===== src/rtl/mul4_seq_pkg.sv =====
// Shared types and constants for the mul4_seq shift-add multiplier.
package mul4_seq_pkg;
  localparam int WIDTH = 4;
  localparam int STEPS = 4;

  typedef enum logic [1:0] {
    ST_IDLE = 2'd0,
    ST_CALC = 2'd1,
    ST_DONE = 2'd2
  } state_t;
endpackage


===== src/rtl/mul4_seq_if.sv =====
// Start/busy/done handshake and operand/product bus for mul4_seq.
interface mul4_seq_if;
  import mul4_seq_pkg::*;

  logic                   START;
  logic [WIDTH-1:0]       A;
  logic [WIDTH-1:0]       B;
  logic                   BUSY;
  logic                   DONE;
  logic [2*WIDTH-1:0]     P;

  modport master (output START, A, B, input BUSY, DONE, P);
  modport slave  (input START, A, B, output BUSY, DONE, P);
endinterface


===== src/rtl/add_fast.sv =====
// 4-bit carry look-ahead adder (ADD_FAST): S/CO = A + B + CI.
module ADD_FAST (
  input  logic [3:0] A,
  input  logic [3:0] B,
  input  logic       CI,
  output logic [3:0] S,
  output logic       CO
);
  logic [3:0] g;
  logic [3:0] p;
  logic [4:0] c;

  assign g = A & B;
  assign p = A ^ B;

  assign c[0] = CI;
  assign c[1] = g[0] | (p[0] & c[0]);
  assign c[2] = g[1] | (p[1] & g[0]) | (p[1] & p[0] & c[0]);
  assign c[3] = g[2] | (p[2] & g[1]) | (p[2] & p[1] & g[0])
              | (p[2] & p[1] & p[0] & c[0]);
  assign c[4] = g[3] | (p[3] & g[2]) | (p[3] & p[2] & g[1])
              | (p[3] & p[2] & p[1] & g[0])
              | (p[3] & p[2] & p[1] & p[0] & c[0]);

  assign S  = p ^ c[3:0];
  assign CO = c[4];
endmodule


===== src/rtl/mul4_ctrl.sv =====
// Sequencer for mul4_seq: FSM plus step and settle counters.
//   state   | meaning
//   ST_IDLE | waiting for start; load operands on accept
//   ST_CALC | one commit every SETTLE_CYCLES cycles, four commits total
//   ST_DONE | one-cycle done pulse, product valid
module mul4_ctrl
  import mul4_seq_pkg::*;
#(
  parameter int SETTLE_CYCLES = 1
) (
  input  logic clk_sys,
  input  logic rst,
  input  logic start,
  input  logic bypass,
  output logic load,
  output logic commit,
  output logic fin,
  output logic done,
  output logic busy
);
  localparam logic [2:0] SET_LAST  = 3'(SETTLE_CYCLES - 1);
  localparam logic [2:0] STEP_LAST = 3'(STEPS - 1);

  state_t     state, state_nx;
  logic [2:0] step_cnt, step_nx;
  logic [2:0] set_cnt, set_nx;

  always_ff @(posedge clk_sys) begin
    if (rst) begin
      state    <= ST_IDLE;
      step_cnt <= '0;
      set_cnt  <= '0;
    end else begin
      state    <= state_nx;
      step_cnt <= step_nx;
      set_cnt  <= set_nx;
    end
  end

  always_comb begin
    state_nx = state;
    step_nx  = step_cnt;
    set_nx   = set_cnt;
    load     = 1'b0;
    commit   = 1'b0;
    fin      = 1'b0;
    done     = 1'b0;
    busy     = 1'b0;
    unique case (state)
      ST_IDLE: begin
        if (start) begin
          load    = 1'b1;
          step_nx = '0;
          set_nx  = '0;
          if (bypass) begin
            fin      = 1'b1;
            state_nx = ST_DONE;
          end else begin
            state_nx = ST_CALC;
          end
        end
      end
      ST_CALC: begin
        busy = 1'b1;
        // set_cnt never exceeds SET_LAST, so != is the "still settling" test
        if (set_cnt != SET_LAST) begin
          set_nx = set_cnt + 3'd1;
        end else begin
          commit  = 1'b1;
          set_nx  = '0;
          step_nx = step_cnt + 3'd1;
          if (step_cnt == STEP_LAST) begin
            fin      = 1'b1;
            state_nx = ST_DONE;
          end
        end
      end
      ST_DONE: begin
        done     = 1'b1;
        state_nx = ST_IDLE;
      end
      default: state_nx = ST_IDLE;
    endcase
  end
endmodule


===== src/rtl/mul4_seq.sv =====
// Sequential 4x4 unsigned shift-add multiplier built around ADD_FAST.
// Optional MUL4_ZERO_BYPASS_EN: a zero operand skips CALC and finishes in one cycle.
module mul4_seq
  import mul4_seq_pkg::*;
#(
  parameter int SETTLE_CYCLES = 1
) (
  input  logic       CLK,
  input  logic       RST,
  mul4_seq_if.slave  bus
);
  logic [WIDTH-1:0]   m_reg, h_reg, q_reg;
  logic [2*WIDTH-1:0] p_reg;
  logic [WIDTH-1:0]   sum;
  logic               co;
  logic [WIDTH:0]     x;
  logic               load, commit, fin, done, busy, bypass;

  ADD_FAST u_add (
    .A  (h_reg),
    .B  (m_reg),
    .CI (1'b0),
    .S  (sum),
    .CO (co)
  );

  // CO is kept as x[WIDTH] so the carry shifts into H instead of being lost
  assign x = q_reg[0] ? {co, sum} : {1'b0, h_reg};

`ifdef MUL4_ZERO_BYPASS_EN
  assign bypass = (bus.A == '0) || (bus.B == '0);
`else
  assign bypass = 1'b0;
`endif

  mul4_ctrl #(.SETTLE_CYCLES(SETTLE_CYCLES)) u_ctrl (
    .clk_sys (CLK),
    .rst     (RST),
    .start   (bus.START),
    .bypass  (bypass),
    .load    (load),
    .commit  (commit),
    .fin     (fin),
    .done    (done),
    .busy    (busy)
  );

  always_ff @(posedge CLK) begin
    if (RST) begin
      m_reg <= '0;
      h_reg <= '0;
      q_reg <= '0;
      p_reg <= '0;
    end else begin
      if (load) begin
        m_reg <= bus.A;
        q_reg <= bus.B;
        h_reg <= '0;
      end else if (commit) begin
        h_reg <= x[WIDTH:1];
        q_reg <= {x[0], q_reg[WIDTH-1:1]};
      end
      // product captured from the final shift so it is valid during DONE
      if (fin) p_reg <= load ? '0 : {x, q_reg[WIDTH-1:1]};
    end
  end

  assign bus.BUSY = busy;
  assign bus.DONE = done;
  assign bus.P    = p_reg;
endmodule


===== src/flat_wrapper.sv =====
// flat-port wrapper written by rule: the top's interface ports become plain ports
module mul4_seq_flat import mul4_seq_pkg::*;
#(
  parameter int SETTLE_CYCLES = 1
)
  (CLK, RST, bus_START, bus_A, bus_B, bus_BUSY, bus_DONE, bus_P);
  mul4_seq_if bus_i ();
  input  logic CLK;
  input  logic RST;
  input wire logic [$bits(bus_i.START)-1:0] bus_START;
  input wire logic [$bits(bus_i.A)-1:0] bus_A;
  input wire logic [$bits(bus_i.B)-1:0] bus_B;
  output wire logic [$bits(bus_i.BUSY)-1:0] bus_BUSY;
  output wire logic [$bits(bus_i.DONE)-1:0] bus_DONE;
  output wire logic [$bits(bus_i.P)-1:0] bus_P;
  assign bus_i.START = bus_START;
  assign bus_i.A = bus_A;
  assign bus_i.B = bus_B;
  assign bus_BUSY = bus_i.BUSY;
  assign bus_DONE = bus_i.DONE;
  assign bus_P = bus_i.P;
  mul4_seq #(.SETTLE_CYCLES(SETTLE_CYCLES)) u_core (.CLK(CLK), .RST(RST), .bus(bus_i));
endmodule

===== config.mk =====
export PLATFORM = ihp-sg13g2
export DESIGN_NAME = mul4_seq_flat
export DESIGN_NICKNAME = d
export VERILOG_FILES = /design/src/rtl/mul4_seq_pkg.sv /design/src/rtl/mul4_seq_if.sv /design/src/rtl/add_fast.sv /design/src/rtl/mul4_ctrl.sv /design/src/rtl/mul4_seq.sv /design/src/flat_wrapper.sv
export SDC_FILE = /design/constraint.sdc
export NUM_CORES = 1
export LEC_CHECK = 0
export ABC_AREA = 0
export BUFFER_PORTS_ARGS = -buffer_cell sg13g2_buf_1
export CAP_MARGIN = 30
export CORE_MARGIN = 24
export CORE_UTILIZATION = 51
export DETAILED_ROUTE_END_ITERATION = 10
export PLACE_DENSITY = 0.76
export SLEW_MARGIN = 0
export SYNTH_ARGS = -nofsm -noshare
export SYNTH_HDL_FRONTEND = slang
export SYNTH_SLANG_ARGS = --single-unit

===== constraint.sdc =====
create_clock -name CLK -period 1 [get_ports CLK]
set_input_delay 0.15 -clock CLK [delete_from_list [all_inputs] [get_ports CLK]]
set_output_delay 0.15 -clock CLK [all_outputs]
set_load 0.01 [all_outputs]

==> results of run 1 <==
==> Yosys cell counts (2+ instances only) <==
cell	count	share of area
dfrbpq_1	28	0.50
nand2_1	22	0.059
a21oi_1	21	0.070
nor2_1	19	0.051
o21ai_1	15	0.050
inv_1	9	0.018
nor3_1	9	0.030
nand3_1	8	0.027
and2_1	7	0.023
a22oi_1	5	0.020
a221oi_1	4	0.021
or2_1	4	0.013
buf_1	3	0.0080
nor4_1	3	0.012
xor2_1	3	0.016
a21o_1	2	0.0093
buf_2	2	0.0067
buf_4	2	0.011
nand4_1	2	0.0080
==> kinds of logic after synthesis <==
| kind of cell | synth area share |
|---|---|
| and+or+nand+nor | 0.2643 |
| AOI/OAI and AO/OA | 0.1704 |
| DFF | 0.5034 |
| buffers and inverters | 0.04328 |
| xor gates and xnor gates | 0.01598 |
| other | 0.002663 |
==> how the worst min path moves through the flow <==
stage | startpoint | to | cells past startpoint | slack, ns
floorplan | bus_A[0] | u_core.m_reg[0] | 2 | 0.26
global placement | u_core.bus.P[7] | u_core.bus.P[7] | 2 | 0.28
detailed placement | u_core.bus.P[7] | u_core.bus.P[7] | 2 | 0.29
CTS | bus_A[3] | u_core.m_reg[3] | 3 | 0.12
global route | bus_B[1] | u_core.q_reg[1] | 3 | 0.13
finish | bus_A[3] | u_core.m_reg[3] | 3 | 0.12
==> area by class of cell <==
class,count,area [sq um]
repair buffers,56,466.3
clock buffers,8,94.35
flip-flops and latches,28,1384
multi-input cells,132,1283
fillers,246,1482
tie cells,28,203.2
inverters,9,50.80
==> per-stage QoR <==
stage | cell area (sq um) | total power [mW]
after detailed placement | 3253 | 1.778
after global routing | 3482 | 2.307
after floorplan | 2923 | 1.705
after CTS | 3407 | 2.223
final | 3482 | 2.229
after global placement | 3253 | 1.771
==> power groups by stage <==
stage	Combinational (mW)	Clock (mW)	Sequential (mW)
final	0.204	0.453	1.57
after CTS	0.189	0.465	1.57
after detailed placement	0.187	0	1.59
after global placement	0.181	0	1.59
after global routing	0.230	0.504	1.57
after floorplan	0.112	0	1.59
==> worst max-delay path: cells and delay by family (launching register included) <==
kind	cells	cell delay, ns
buf+inv	1	0.10
flops	1	0.19
simple gates	5	0.62
==> metal layers <==
layer	up-vias	track usage	routed length, um
Metal5	-	0	0
Metal1	780	-	-
Metal2	676	0.1449	2971
Metal4	0	0.001300	233
Metal3	47	0.08290	2365
==> what timing repair did <==
item,CTS,global route
hold endpoints to repair,0,0
gates resized for setup,5,19
setup buffers,3,1
pin swaps,7,18
setup endpoints to repair,10,25
==> run summary, run 1 <==
Hold Vio Cnt, Final - 0
Die height - 121.1 um
Clk root buf - buf_4
Post-CTS Hold Fix Bufs - 0
Die Footprint - 14670 sq um
Max-fanout violation count - 0
Sw Ratio - 0.1701
Area delta synth->final - 27.76%
Sequential fraction of the synthesis area - 0.5034
RSZ-0062 raised after global routing - yes
Routed wire per std cell - 21.34 um
Comb power frac - 0.091
Htree depth - 2
CP endpoint kind - flop
Leakage power - 108.3 nW
Final Non-Filler Cells - 261
Data arrival time of the worst path - 1.12 ns
CTS tree - done
Synthesized instance count - 177
Mapped Area - 2725 sq um
Flops & latches, synth - 28
Grt total ovfl - 0
Max reg flops - 8
Clock Latency Late Sink - 0.19 ns
Maximum VDD drop - 4.743 mV
PwrDens - 640.2 nW/um^2
CTS max path bufs - 2
RR Endpoint - u_core.bus.P[4]
Clock Power Share - 0.203
WHS - 0.1201 ns
Setup Skew - 0.001331 ns
Core area - 4964 sq um
First-pass GRT wire length - 9.043 mm
Layout net count - 271
Final GP Congestion - 0.4666
Tcrit/Tclk final - 1.045
CP peak stage delay - 0.20 ns
Hold WC Path Type - in2reg
Initial antenna violation count - 0
Crit path from - u_core.u_ctrl.set_cnt[1]
Via density - 5.759
PnR worst setup slack - -0.04541 ns
PortBufs - 20
Clock transition at the registers of the reported paths - 0.05 ns
Placed Cells - 249
Commonest cells after routing, fill and taps aside - buf_1 (46), tiehi (28), dfrbpq_1 (21)
Layout cell share with drive strength beyond 1 - 0.1571
Dpl ws - -0.03414 ns
FP Rows - 18
Slowest cell on crit path - or3_2
Worst rel slew slack - 0.9307
Reg-to-reg setup timing slack - -0.05 ns
Syn avg cell area - 15.40 sq um
Number of global-route vias before repair - 1487
Max-slew violations - 0
Top Ports - 21
Reg-to-reg critical path startpoint - u_core.u_ctrl.set_cnt[1]
Largest net degree at the start of global routing - 9
Pint - 1.850 mW
Setup TNS - -0.1134 ns
Util after Layout - 0.7014
Least-Margin Pin Slew - 0.1738 ns
CP required - 1.07 ns
YS warnings - 1
Die X-Extent - 121.1 um
Antenna Cells - 0
Total GRT Usage - 0.05538
Setup Crit Path Kind - reg2reg
R2R cell count - 6
Switching power - 0.3792 mW
Reg power frac - 0.705
CP startpoint kind - flop
Worst Setup EP - u_core.bus.P[4]
Critical path cell sequence - or3_2, or2_1, or2_2, buf_8, nor3_2, nor3_1
ANT nets after route - 0
DR pass1 iterations - 4
CP Max Fanout - 6
Starting Density - 0.5490
Leading cell type in the layout, fill and taps excluded - buf_1
CTS Buf Count - 5
DRC - 0
Drt first-iter violations - 90
Post-synth cell types - 28
Failing checks - setup timing
Final min period - 1.045 ns
Main flop type after synthesis - dfrbpq_1
Clk sinks - 28
MaxCap Viol Count - 0
WL final - 5.570 mm
Dpl hpwl - 4.408 mm
Max Fclk - 0.9566 GHz
Tap Cells - 0
Status - finished, violations left
Final setup fails - 7
Vias - 1503
Power figures use the tool's default switching activity.
==> inputs of run 2 (changes only) <==
--- a/config.mk
+++ b/config.mk
@@ -11,7 +11,8 @@
 export CORE_MARGIN = 24
 export CORE_UTILIZATION = 51
 export DETAILED_ROUTE_END_ITERATION = 10
-export PLACE_DENSITY = 0.76
+export PLACE_DENSITY = 0.77
+export SETUP_SLACK_MARGIN = 0.05
 export SLEW_MARGIN = 0
 export SYNTH_ARGS = -nofsm -noshare
 export SYNTH_HDL_FRONTEND = slang
==> run summary, run 2 (same netlist as run 1, synthesis figures left out) <==
Layout net count - 278
Clk sinks - 28
PwrDens - 634.6 nW/um^2
Dpl hpwl - 4.266 mm
Number of global-route vias before repair - 1525
Leading cell type in the layout, fill and taps excluded - buf_1
ANT nets after route - 0
PnR worst setup slack - -0.05248 ns
Die Footprint - 14670 sq um
Starting Density - 0.5490
Clk root buf - buf_4
Dpl ws - -0.02382 ns
Die X-Extent - 121.1 um
Max-fanout violation count - 0
CP peak stage delay - 0.22 ns
Area delta synth->final - 31.56%
CTS tree - done
Commonest cells after routing, fill and taps aside - buf_1 (52), tiehi (28), dfrbpq_1 (21)
Util after Layout - 0.7222
CTS max path bufs - 2
WL final - 5.858 mm
Leakage power - 102.4 nW
Clock transition at the registers of the reported paths - 0.06 ns
Status - finished, violations left
FP Rows - 18
WHS - 0.1103 ns
Vias - 1559
Core area - 4964 sq um
Final setup fails - 15
CTS Buf Count - 5
CP endpoint kind - flop
Total GRT Usage - 0.05503
Initial antenna violation count - 0
Top Ports - 21
Failing checks - setup timing
Final GP Congestion - 0.4654
WL Metal2 - 3.026 mm
Htree depth - 2
DRC - 0
PortBufs - 20
Maximum VDD drop - 5.647 mV
CP required - 1.08 ns
Largest net degree at the start of global routing - 9
CP Max Fanout - 7
Metal3 routed WL - 2.359 mm
Routed wire per std cell - 21.86 um
Least-Margin Pin Slew - 0.1860 ns
Reg-to-reg setup timing slack - -0.05 ns
Tcrit/Tclk final - 1.052
Metal4 Routed Length - 472 um
Max Fclk - 0.9501 GHz
Post-CTS Hold Fix Bufs - 0
Drt first-iter violations - 104
Layout cell share with drive strength beyond 1 - 0.1679
Filler Cell Count - 245
Clock Latency Late Sink - 0.20 ns
Tap Cells - 0
Hold WC Path Type - in2reg
Slowest cell on crit path - or3_2
Antenna Cells - 0
MaxCap Viol Count - 0
Max reg flops - 8
RSZ-0062 raised after global routing - yes
Setup Skew - 0.007268 ns
Max-slew violations - 0
Data arrival time of the worst path - 1.13 ns
Via density - 5.817
Hold Vio Cnt, Final - 0
Die height - 121.1 um
First-pass GRT wire length - 9.064 mm
Critical path cell sequence - or3_2, or2_1, or2_2, buf_4, nand2_2, a21oi_1
CP startpoint kind - flop
Worst rel slew slack - 0.9258
Grt total ovfl - 0
Final min period - 1.052 ns
Setup Crit Path Kind - reg2reg
Pwr Total - 2.275 mW
DR pass1 iterations - 4
[run 2: cell count changes in the layout (fill, tap and decap cells not counted), sizes merged]
cell	delta
buf	+7
[run 2: report_power, final]
group	switching (mW)	internal, mW	total [mW]
Combinational	0.139	0.0981	0.237
Sequential	0.0188	1.55	1.57
Clock	0.246	0.219	0.465
[run 2: path summary, 6_finish.rpt]
| kind | endpoint | start | cells past startpoint |
|---|---|---|---|
| setup / recovery | u_core.bus.P[3] | u_core.u_ctrl.set_cnt[0] | 6 |
| hold / removal | u_core.m_reg[2] | bus_A[2] | 3 |
| setup reg to reg | u_core.bus.P[3] | u_core.u_ctrl.set_cnt[0] | 6 |
| hold reg to reg | u_core.bus.P[7] | u_core.bus.P[7] | 2 |
[run 2: final cells by class]
type                    instances  area, sq um  area share
flip-flops and latches         28         1384      0.3861
repair buffers                 63        551.6      0.1538
clock buffers                   8        94.35     0.02632
inverters                       9        61.69     0.01721
multi-input cells             132         1290      0.3598
tie cells                      28        203.2     0.05668
[run 2: through the flow]
step	instances	area, sq um	setup TNS [ns]
after detailed placement	249	3244	-0.1178
after global routing	268	3585	-1.236
final	268	3585	-0.4107
after CTS	261	3427	-0.05490
after floorplan	204	2923	-0.009929
after global placement	249	3244	-0.02079
[run 2: layer usage]
| layer | up-vias | track usage | share of wire |
|---|---|---|---|
| Metal2 | 687 | 0.1378 | 0.52 |
| Metal1 | 793 | - | - |
| Metal4 | 0 | 0.004548 | 0.081 |
| Metal3 | 79 | 0.08464 | 0.40 |
| Metal5 | - | 0 | 0 |
[run 2: critical path: cells and delay by family, from the launching register on]
| kind | cells | cell delay (ns) |
|---|---|---|
| flops | 1 | 0.19 |
| compound gates | 1 | 0.05 |
| simple gates | 4 | 0.59 |
| buf+inv | 1 | 0.11 |
[run 2: timing repair]
action / 4_1_cts / 5_1_grt
setup buffers: 4 / 7
endpoints found under the setup margin: 20 / 21
endpoints found under the hold margin: 0 / 0
pin swaps: 13 / 19
gates resized for setup: 18 / 15
==> inputs of run 3 (changes only) <==
--- a/config.mk
+++ b/config.mk
@@ -9,11 +9,12 @@
 export BUFFER_PORTS_ARGS = -buffer_cell sg13g2_buf_1
 export CAP_MARGIN = 30
 export CORE_MARGIN = 24
-export CORE_UTILIZATION = 51
+export CORE_UTILIZATION = 52
 export DETAILED_ROUTE_END_ITERATION = 10
-export PLACE_DENSITY = 0.77
+export PLACE_DENSITY = 0.78
 export SETUP_SLACK_MARGIN = 0.05
 export SLEW_MARGIN = 0
 export SYNTH_ARGS = -nofsm -noshare
 export SYNTH_HDL_FRONTEND = slang
+export SYNTH_HIERARCHICAL = 1
 export SYNTH_SLANG_ARGS = --single-unit
==> run summary, run 3 <==
Status - finished, violations left
Failing checks - setup timing
CP required - 1.06 ns
Die height - 121.1 um
WHS Path Cells - 3
Area delta synth->final - 28.05%
Main flop type after synthesis - dfrbpq_1
MaxCap Viol Count - 0
Dpl hpwl - 3.962 mm
Final setup fails - 17
Antenna Cells - 0
Worst rel slew slack - 0.9210
RR Endpoint - u_core/bus.P[7]
DR pass1 iterations - 4
CP endpoint kind - flop
Vias - 1409
Via density - 5.297
CP startpoint kind - flop
Least-Margin Pin Slew - 0.1982 ns
Setup Crit Path Kind - reg2reg
Maximum VDD drop - 4.286 mV
R2R cell count - 7
Largest net degree at the start of global routing - 9
Pwr Total - 2.268 mW
CTS Buf Count - 5
Mux contribution to synthesized area - 0.06067
PnR worst setup slack - -0.1742 ns
Setup Skew - 0.006897 ns
Max-fanout violation count - 0
Reg-to-reg critical path startpoint - u_core/u_ctrl/state[1]
Grt total ovfl - 0
CP Max Fanout - 8
Starting Density - 0.5603
Leading cell type in the layout, fill and taps excluded - buf_1
Die X-Extent - 121.1 um
Syn avg cell area - 16.27 sq um
Tcrit/Tclk final - 1.174
Post-synth cell types - 34
Hold WC Path Type - in2reg
Commonest cells after routing, fill and taps aside - buf_1 (54), tiehi (28), dfrbpq_1 (25)
RSZ-0062 raised after global routing - yes
Filler Cell Count - 244
YS warnings - 6
First-pass GRT wire length - 8.352 mm
Xor/xnor share of the synthesized area - 0.04175
Max reg flops - 8
Ranking of synthesized cells by area - dfrbpq_1 (49%), o21ai_1 (5.5%), nand2_1 (4.4%), a21oi_1 (4.2%), xnor2_1 (4.2%)
Hold Vio Cnt, Final - 0
Clock Latency Late Sink - 0.20 ns
Tap Cells - 0
Final min period - 1.174 ns
Drt first-iter violations - 96
Sequential fraction of the synthesis area - 0.4932
Most common library cells after synthesis - dfrbpq_1 (28), nand2_1 (17), o21ai_1 (17)
Synthesized instance count - 171
Largest family of logic cells by synthesized area - simple AND/OR/NAND/NOR gates
Worst Setup EP - u_core/bus.P[7]
Most numerous cell in the Yosys netlist - dfrbpq_1
Setup TNS - -2.023 ns
CTS tree - done
Crit path from - u_core/u_ctrl/state[1]
Htree depth - 2
Synth top area share - 0.4932
FP Rows - 18
Total GRT Usage - 0.05078
Data arrival time of the worst path - 1.24 ns
Die Footprint - 14670 sq um
Post-CTS Hold Fix Bufs - 0
Final GP Congestion - 0.4958
Initial antenna violation count - 0
Number of global-route vias before repair - 1416
Post-synthesis simple-gate area fraction - 0.2264
CTS max path bufs - 2
Leakage power - 103.0 nW
DRC - 0
Post-DP Area - 3348 sq um
PwrDens - 636.6 nW/um^2
Max-slew violations - 0
Core area - 4964 sq um
Layout cell share with drive strength beyond 1 - 0.1391
PortBufs - 20
WL final - 5.160 mm
Clock transition at the registers of the reported paths - 0.05 ns
Layout net count - 276
Max Fclk - 0.8517 GHz
Top Ports - 21
Mapped Area - 2781 sq um
Flops & latches, synth - 28
Clk sinks - 28
Routed wire per std cell - 19.40 um
Yosys top cell by area - dfrbpq_1
Cell area after layout - 3562 sq um
Compound-Gate Fraction of Synth Area - 0.1226
ANT nets after route - 0
Clk root buf - buf_4
Reg-to-reg setup timing slack - -0.17 ns
==> run 3: cell types whose count changed after synthesis, sizes merged, moves of 4 or more <==
| cell | previous run | this run |
|---|---|---|
| nand2b | 1 | 8 |
| nor2 | 19 | 13 |
| nor3 | 10 | 1 |
| mux2 | 0 | 9 |
| xnor2 | 0 | 8 |
| a21oi | 21 | 14 |
| a221oi | 4 | 0 |
| nand2 | 22 | 17 |
==> run 3: layer usage <==
metal / vias up / GRT usage / wire length, um
Metal5: - / 0 / 0
Metal2: 623 / 0.1329 / 2848
Metal1: 758 / - / -
Metal3: 28 / 0.07518 / 2168
Metal4: 0 / 0.002274 / 143
==> run 3: what timing repair did <==
action / in CTS / in global routing
setup buffers: 6 / 4
endpoints found under the setup margin: 21 / 27
pin swaps: 13 / 6
gates resized for setup: 9 / 10
==> run 3: worst min-delay path by stage <==
stage | from | endpoint | slack [ns]
2_1_floorplan | RST | u_core/u_ctrl/set_cnt[2] | 0.20
3_3_place_gp | u_core/bus.P[4] | u_core/bus.P[4] | 0.29
3_5_place_dp | u_core/bus.P[4] | u_core/bus.P[4] | 0.29
4_1_cts | bus_A[0] | u_core/m_reg[0] | 0.12
5_1_grt | bus_A[2] | u_core/m_reg[2] | 0.13
6_report | bus_A[0] | u_core/m_reg[0] | 0.13
==> run 3: layout make-up <==
class                   count  area [sq um]  area share
tie cells                  34         246.8     0.06928
flip-flops and latches     28          1377      0.3867
clock buffers               8         94.35     0.02649
multi-input cells         124          1297      0.3642
repair buffers             62         480.8      0.1350
inverters                  10         65.32     0.01834
==> run 3: report_power, final <==
part	internal (mW)	switching, mW
registers	1.56	0.0228
clock network	0.219	0.239
logic	0.104	0.126
==> run 3: kinds of logic after synthesis <==
kind of cell / Yosys count
muxes: 9
AOI/OAI and AO/OA: 36
buffers and inverters: 16
DFF: 28
and+or+nand+nor: 71
other: 3
xor gates and xnor gates: 8
==> run 3: worst max-delay path: stages, from the launching register on <==
cell	delay [ns]
dfrbpq_1	0.18
nand2b_2	0.13
inv_4	0.03
nand4_1	0.11
o21ai_1	0.16
nor2b_2	0.24
nand3_1	0.11
a21oi_1	0.08
==> run 3: metrics by stage <==
| step | std cells | utilization | hold WS [ns] | worst slack, ns |
|---|---|---|---|---|
| CTS | 264 | 0.7076 | 0.1214 | -0.1669 |
| floorplan | 202 | - | 0.2027 | -0.1191 |
| finish | 266 | 0.7175 | 0.1310 | -0.1742 |
| global route | 266 | 0.7175 | 0.1302 | -0.2545 |
| detailed placement | 250 | 0.6743 | 0.2913 | -0.1533 |
| global placement | 250 | 0.6743 | 0.2859 | -0.1034 |
